**src/rtl/serial_xnor_comparator.sv**
```systemverilog
`default_nettype none
// ============================================================================
// Module      : serial_xnor_comparator
// Description : Compares two serial bit streams of WIDTH beats, one pair per
//               qualified beat, using the XNOR equality function. Reports a
//               one-cycle done pulse with the match count, overall equality,
//               and the index of the first differing pair.
// Revision    : 1.0 - initial release
// ============================================================================
module serial_xnor_comparator #(
  parameter int WIDTH = 8,
  parameter int CW    = 4
) (
  input  logic          clk,
  input  logic          reset,
  input  logic          start,
  input  logic          bit_valid,
  input  logic          a,
  input  logic          b,
  output logic          busy,
  output logic          done,
  output logic          equal,
  output logic [CW-1:0] match_count,
  output logic          mismatch_found,
  output logic [CW-1:0] first_mismatch
);

  typedef enum logic [1:0] {
    IDLE  = 2'd0,
    SHIFT = 2'd1,
    DONE  = 2'd2
  } state_t;

  localparam logic [CW-1:0] C_LAST_IDX = CW'(WIDTH - 1);

  state_t        r_state;
  state_t        w_next;
  logic          r_busy;
  logic          r_done;
  logic          r_equal;
  logic          r_acc;
  logic          r_mm;
  logic [CW-1:0] r_idx;
  logic [CW-1:0] r_cnt;
  logic [CW-1:0] r_first;

  logic          w_m;
  logic          w_beat;
  logic          w_last;

  // Per-beat equality bit and beat qualifiers.
  assign w_m    = ~(a ^ b);
  assign w_beat = (r_state == SHIFT) && bit_valid;
  assign w_last = w_beat && (r_idx == C_LAST_IDX);

  // Next-state decode; start is only looked at in IDLE so it cannot queue.
  always_comb begin
    w_next = r_state;
    case (r_state)
      IDLE:    if (start) w_next = SHIFT;
      SHIFT:   if (w_last) w_next = DONE;
      DONE:    w_next = IDLE;
      default: w_next = IDLE;
    endcase
  end

  // State register plus registered busy/done; done trails the DONE state by
  // one edge so it rises on the edge after the final beat is sampled.
  always_ff @(posedge clk) begin
    if (reset) begin
      r_state <= IDLE;
      r_busy  <= 1'b0;
      r_done  <= 1'b0;
    end else begin
      r_state <= w_next;
      r_busy  <= (w_next == SHIFT);
      r_done  <= (r_state == DONE);
    end
  end

  // Frame datapath: clear on accepted start, accumulate on valid beats, and
  // hold results everywhere else until the next accepted start.
  always_ff @(posedge clk) begin
    if (reset) begin
      r_idx   <= '0;
      r_cnt   <= '0;
      r_acc   <= 1'b1;
      r_mm    <= 1'b0;
      r_first <= '0;
      r_equal <= 1'b0;
    end else begin
      if ((r_state == IDLE) && start) begin
        r_idx   <= '0;
        r_cnt   <= '0;
        r_acc   <= 1'b1;
        r_mm    <= 1'b0;
        r_first <= '0;
        r_equal <= 1'b0;
      end else if (w_beat) begin
        r_cnt <= r_cnt + {{(CW-1){1'b0}}, w_m};
        r_acc <= r_acc & w_m;
        r_idx <= r_idx + 1'b1;
        if (!w_m && !r_mm) begin
          r_first <= r_idx;
          r_mm    <= 1'b1;
        end
        // Publishing equal with the final beat keeps equal and
        // match_count==WIDTH consistent at every cycle.
        if (w_last) r_equal <= r_acc & w_m;
      end
    end
  end

  assign busy           = r_busy;
  assign done           = r_done;
  assign equal          = r_equal;
  assign match_count    = r_cnt;
  assign mismatch_found = r_mm;
  assign first_mismatch = r_first;

endmodule
`default_nettype wire
```
**config.mk**
```make
export PLATFORM = ihp-sg13g2
export DESIGN_NAME = serial_xnor_comparator
export DESIGN_NICKNAME = d
export VERILOG_FILES = /design/src/rtl/serial_xnor_comparator.sv
export SDC_FILE = /design/constraint.sdc
export NUM_CORES = 1
export LEC_CHECK = 0
export ABC_AREA = 0
export BUFFER_PORTS_ARGS = -buffer_cell sg13g2_buf_2
export CORE_AREA = 24 24 87 90
export DETAILED_ROUTE_END_ITERATION = 10
export DIE_AREA = 0 0 111 114
export SYNTH_ARGS = -nofsm -noshare
export SYNTH_HDL_FRONTEND = slang
export SYNTH_SLANG_ARGS = --single-unit
```
**constraint.sdc**
```tcl
create_clock -name clk -period 1.3 [get_ports clk]
set_input_delay 0.26 -clock clk [delete_from_list [all_inputs] [get_ports clk]]
set_output_delay 0.26 -clock clk [all_outputs]
set_load 0.01 [all_outputs]
```
==> results.py, run 1 <==
metrics = {
    "run_status": {
        "status": "completed",
    },
    "global_routing": {
        "grt_usage_pct": 2.93,
        "number_of_global_route_vias_before_repair": 623,
        "globalRoute.totalOverflow": 0,
        "grt_first_pass_wirelength_mm": 3.83,
        "antenna_found_initial": 0,
        "grt_start_max_net_pins": 9,
    },
    "synth": {
        "synth.top_cell.area_share_pct": 57.9,
        "synth_seq_area_share_pct": 57.9,
        "ys_ff_latch": 18,
        "synth_cell_type_count": 20,
        "avgSynthCellArea_um2": 18.3,
        "post-synth-top-count-cell": "dfrbpq_1",
        "synth.top_cells.by_area": "dfrbpq_1 58%, xnor2_1 7.6%, nor2_1 7.2%, nand2b_1 3.6%, nor3_2 3.2%",
        "synth.top_cells.by_count": "18 x dfrbpq_1, 15 x nor2_1, 8 x xnor2_1",
        "syn-cell-area_um2": 1520,
        "synth-main-ff-cell": "dfrbpq_1",
        "synthCells": 83,
        "synth_largest_area_cell": "dfrbpq_1",
        "ys_warn_count": 1,
    },
    "clock_tree": {
        "cts_root_buffer": "buf_2",
        "htreeDepth": 2,
        "cts_inserted_buffers": 5,
        "postCtsHoldBufs": 0,
        "clock_tree_from_tritoncts": "done",
        "clock_sink_count": 18,
        "clkLatencyLatePin_ns": 0.18,
        "postCtsSetupBuffers": 0,
        "clock_tree.buffer_depth": 2,
        "clk_transition_reported_paths_ns": 0.06,
        "postCtsResizedCells": 0,
    },
    "floorplanning": {
        "tapcell.inserted": 0,
        "initial_utilization_pct": 40.0,
        "num_io_pins": 18,
        "chipHeight_um": 114,
        "floorplan.core_area_um2": 3800,
        "rows": 16,
        "design.die.area_um2": 12700,
        "die_width_um": 111,
    },
    "worst_setup_path": {
        "timing.critical_path.arrival_ns": 1.12,
        "endpoint_kind": "flop",
        "rr_endpoint": "match_count[3]",
        "cp_slowest_stage_delay_ns": 0.23,
        "timing.critical_path.to": "match_count[3]",
        "criticalPathCategory": "reg2reg",
        "critPathTopFamily": "simple AND/OR/NAND/NOR gates",
        "critical_path_depth": 5,
        "crit_buf_inv": 1,
        "r2r_setup_slk_ns": 0.24,
        "worst-path-max-fanout": 6,
        "number_of_cells_traversed_by_the_worst_register_to_register_path": 5,
        "crit_path_start_kind": "flop",
        "critical-path-slowest-cell": "dfrbpq_1",
        "critPathLaunch": "busy",
        "critical_path.reg2reg.startpoint": "busy",
        "worstPathCellList": "nand3b_1 > buf_1 > nor4_2 > xnor2_1 > nor2_1",
        "crit_required_ns": 1.37,
    },
    "finish": {
        "fillCellCount": 234,
        "fraction_of_layout_instances_using_a_drive_strength_above_1_pct": 21.6,
        "layout.cell_area.non_filler_um2": 1860,
        "layout-area-overhead-vs-synth_pct": 21.9,
        "finalNetCount": 131,
        "antenna_cells_inserted": 0,
    },
    "detailed_routing": {
        "dr.pass1.iters": 4,
        "antenna_violating_nets_post_route": 0,
        "via_count": 600,
        "routed_wire_length_per_instance_um": 18.5,
        "postRouteWirelength_mm": 2.32,
        "drc": 0,
        "drt-initial-drc-count": 37,
        "avgViaCountPerCell": 4.80,
    },
    "sta": {
        "maxSlewHeadroom_pct": 90.4,
        "fin_clk_skew_ns": 0.00279,
        "final_setup_fails": 0,
        "max_slew_vio_count": 0,
        "totalNegativeSetupSlack_ns": 0,
        "timing.final.hold_violations": 0,
        "layout_min_cycle_time_ns": 1.06,
        "finalCritPeriodShare_pct": 81.3,
        "timing_worst_slew_pin_value_ns": 0.242,
        "fmax_ghz": 0.947,
        "fin_ws_ns": 0.244,
        "fanout_violations": 0,
        "rsz0062_at_grt": "false",
    },
    "pwr": {
        "leakagePower_nw": 127,
        "vdd_ir_drop_max_mv": 6.45,
        "power.density_cell_area_nw_per_um2": 538,
        "finalPower_mw": 0.998,
    },
    "placed_design": {
        "post-place-ws_ns": 0.167,
        "port_buffers": 17,
        "post_detail_place_hpwl_mm": 1.87,
        "postPlaceCellArea_um2": 1800,
        "routabilityCongestion": 0.489,
    },
    "job": {
        "drv_cap": 0,
    },
    "worst_hold_path": {
        "timing.hold.worst.class": "in2reg",
    },
}
## flip-flops by register name, indices dropped and copies added, names as in the netlist
signal / flops
first_mismatch: 4
match_count: 4
r_idx: 4
busy: 1
done: 1
equal: 1
mismatch_found: 1
r_acc: 1
r_state: 1
## cell usage in the layout (no fill, tap or decap)
master    Yosys  routed
nand3_1       2       2
inv_1         5       7
nor2b_1       2       2
tiehi         1      18
buf_1         2       4
nand3b_1      1       1
nor4_2        2       2
xnor2_1       8       8
nand2b_1      6       6
dfrbpq_1     18      18
nor2_1       15      15
nor3_2        3       3
nor3_1        2       2
a21oi_1       5       5
buf_2         0      22
a21o_1        1       1
xor2_1        1       1
nand2_1       5       5
nor4_1        1       1
o21ai_1       2       2
## worst min path at each step
stage | start | to | slack, ns | cells past startpoint
finish | reset | done | 0.22 | 2
global placement | r_state[1] | busy | 0.27 | 1
global route | reset | done | 0.19 | 2
floorplan | r_state[1] | busy | 0.26 | 1
CTS | reset | done | 0.20 | 2
detailed placement | r_state[1] | busy | 0.28 | 1
## metrics by stage
step                      util, %  hold slack (ns)  cells
after floorplan                 -            0.262    100
after global placement       47.3            0.270    118
after detailed placement     47.3            0.283    118
after CTS                    48.8            0.202    125
after global routing         48.8            0.187    125
final                        48.8            0.218    125
## report_power, final
group	internal, mW	switching (mW)
Combinational	0.0182	0.0317
Clock	0.0810	0.115
Sequential	0.749	0.00373
Total	0.848	0.150
## final cells by class
type / instances / area (um^2) / area share [%]
tie cells: 18 / 131 / 7.04
multi-input cells: 56 / 577 / 31.1
flip-flops and latches: 18 / 882 / 47.5
repair buffers: 21 / 183 / 9.87
clock inverters: 2 / 10.9 / 0.587
inverters: 5 / 27.2 / 1.47
clock buffers: 5 / 45.4 / 2.44
## layer usage
metal | track usage [%] | routed length, um | share of wire, % | vias up
Metal1 | - | - | - | 345
Metal3 | 4.58 | 1040 | 45 | 6
Metal5 | 0 | 0 | 0 | -
Metal4 | 0 | 60 | 2.6 | 0
Metal2 | 7.56 | 1220 | 53 | 249
## cells by family after synthesis
family | Yosys count | share of synthesized area, %
AND/OR/NAND/NOR | 39 | 24.3
flip-flops | 18 | 57.9
XOR/XNOR | 9 | 8.58
AO/OA/AOI/OAI | 8 | 5.01
buffers and inverters | 8 | 3.69
other | 1 | 0.477
(Power assumes the default switching activity.)
==> run 2: changes to the inputs <==
- ABC_AREA: 0 -> 1
- clock period: 1.3 -> 1.09 ns (I/O delays scaled with it)
==> results.py, run 2 <==
metrics = {
    "run_status": {
        "status": "completed",
    },
    "detailed_routing": {
        "metal3_length_mm": 1.01,
        "metal4_length_um": 0,
        "drt-initial-drc-count": 25,
        "drc": 0,
        "routed_wire_length_per_instance_um": 18.1,
        "via_count": 618,
        "metal2_wire_length_mm": 1.39,
        "avgViaCountPerCell": 4.65,
        "antenna_violating_nets_post_route": 0,
        "routed.top_layer": "Metal3",
        "dr.pass1.iters": 3,
        "postRouteWirelength_mm": 2.40,
    },
    "global_routing": {
        "grt_usage_pct": 3.02,
        "number_of_global_route_vias_before_repair": 673,
        "grt_start_max_net_pins": 8,
        "antenna_found_initial": 0,
        "globalRoute.totalOverflow": 0,
        "grt_first_pass_wirelength_mm": 3.94,
    },
    "clock_tree": {
        "clk_transition_reported_paths_ns": 0.06,
        "postCtsHoldBufs": 0,
        "htreeDepth": 2,
        "postCtsSetupBuffers": 0,
        "clkLatencyLatePin_ns": 0.19,
        "postCtsResizedCells": 0,
        "clock_sink_count": 18,
        "cts_root_buffer": "buf_2",
        "clock_tree.buffer_depth": 2,
        "clock_tree_from_tritoncts": "done",
        "cts_inserted_buffers": 5,
    },
    "worst_setup_path": {
        "crit_path_start_kind": "flop",
        "criticalPathCategory": "reg2reg",
        "endpoint_kind": "flop",
        "timing.critical_path.arrival_ns": 1.04,
        "worst-path-max-fanout": 4,
        "r2r_setup_slk_ns": 0.13,
        "crit_buf_inv": 3,
        "crit_required_ns": 1.16,
        "critPathTopFamily": "simple AND/OR/NAND/NOR gates",
        "critical-path-slowest-cell": "dfrbpq_1",
        "worstPathCellList": "inv_4 > nand3_1 > buf_2 > nor3_1 > buf_1 > o21ai_1 > nor2b_1",
        "cp_slowest_stage_delay_ns": 0.21,
    },
    "synth": {
        "synth_seq_area_share_pct": 61.9,
        "synth.top_cells.by_area": "dfrbpq_1 62%, nor2_1 7.6%, nor3_1 5.7%, nand2_1 4.6%, a21oi_1 3.8%",
        "post-synth-top-count-cell": "dfrbpq_1",
        "synthCells": 84,
        "avgSynthCellArea_um2": 17.0,
        "synth.top_cell.area_share_pct": 61.9,
        "synth.top_cells.by_count": "18 x dfrbpq_1, 15 x nor2_1, 9 x nand2_1, 9 x nor3_1, 6 x a21oi_1",
        "synth_largest_area_cell": "dfrbpq_1",
        "synth-main-ff-cell": "dfrbpq_1",
        "syn-cell-area_um2": 1420,
        "ys_ff_latch": 18,
        "ys_warn_count": 1,
        "synth_cell_type_count": 17,
    },
    "pwr": {
        "power.density_cell_area_nw_per_um2": 661,
        "finalPower_mw": 1.20,
        "leakagePower_nw": 128,
        "vdd_ir_drop_max_mv": 7.80,
    },
    "placed_design": {
        "post_detail_place_hpwl_mm": 1.95,
        "place_inst": 125,
        "port_buffers": 17,
        "routabilityCongestion": 0.480,
    },
    "sta": {
        "maxSlewHeadroom_pct": 92.8,
        "timing.final.hold_violations": 0,
        "rsz0062_at_grt": "false",
        "final_setup_fails": 0,
        "fin_clk_skew_ns": 0.00646,
        "finalCritPeriodShare_pct": 88.4,
        "fmax_ghz": 1.04,
        "timing_worst_slew_pin_value_ns": 0.181,
        "fanout_violations": 0,
        "totalNegativeSetupSlack_ns": 0,
        "max_slew_vio_count": 0,
        "layout_min_cycle_time_ns": 0.964,
        "hold_slack_ns": 0.160,
    },
    "floorplanning": {
        "chipHeight_um": 114,
        "die_width_um": 111,
        "tapcell.inserted": 0,
        "num_io_pins": 18,
        "initial_utilization_pct": 37.5,
        "floorplan.core_area_um2": 3800,
        "rows": 16,
        "design.die.area_um2": 12700,
    },
    "finish": {
        "finalCoreUtilization_pct": 47.9,
        "antenna_cells_inserted": 0,
        "layout-area-overhead-vs-synth_pct": 27.8,
        "layout_common_cells": "24 x buf_2, 18 x dfrbpq_1, 18 x tiehi",
        "layout.cells.most_common": "buf_2",
        "finalNonFillerCells": 133,
        "fillCellCount": 239,
        "finalNetCount": 139,
        "fraction_of_layout_instances_using_a_drive_strength_above_1_pct": 21.8,
    },
    "job": {
        "drv_cap": 0,
    },
    "worst_hold_path": {
        "timing.hold.worst.class": "in2reg",
    },
}
==> run 2: final cells by class <==
type | instances | area [um^2] | area share [%]
sequential | 18 | 882 | 48.5
multi-input combinational | 56 | 475 | 26.1
timing repair buffer | 25 | 216 | 11.9
tie | 18 | 131 | 7.18
inverter | 9 | 59.9 | 3.29
clock buffer | 5 | 45.4 | 2.49
clock inverter | 2 | 10.9 | 0.598
==> run 2: layer usage <==
| layer | track usage (%) | up-vias |
|---|---|---|
| Metal5 | 0 | - |
| Metal4 | 0 | 0 |
| Metal3 | 4.63 | 0 |
| Metal2 | 7.87 | 253 |
| Metal1 | - | 365 |
==> run 2: kinds of logic after synthesis <==
| logic type | synth area share, % |
|---|---|
| and+or+nand+nor | 25.7 |
| xor gates and xnor gates | 1.02 |
| buffers and inverters | 4.20 |
| AOI/OAI and AO/OA | 6.62 |
| DFF | 61.9 |
| other | 0.510 |
==> run 2: path summary, 6_finish.rpt <==
path / start / to / cells past startpoint
worst max register to register: r_state[1] / match_count[2] / 7
worst min register to register: busy / done / 1
worst min-delay path: reset / r_state[1] / 2
worst max-delay path: r_state[1] / match_count[2] / 7
==> run 2: stage by stage <==
stage	setup slack (ns)	instance area, um^2
2_1_floorplan	0.147	1550
3_3_place_gp	0.0652	1760
3_5_place_dp	0.0152	1760
4_1_cts	0.0639	1810
5_1_grt	0.0170	1820
6_report	0.126	1820
==> run 2: power breakdown <==
part / switching (mW) / internal (mW) / total [mW]
clock network: 0.142 / 0.0965 / 0.239
registers: 0.00517 / 0.897 / 0.903
logic: 0.0381 / 0.0226 / 0.0607
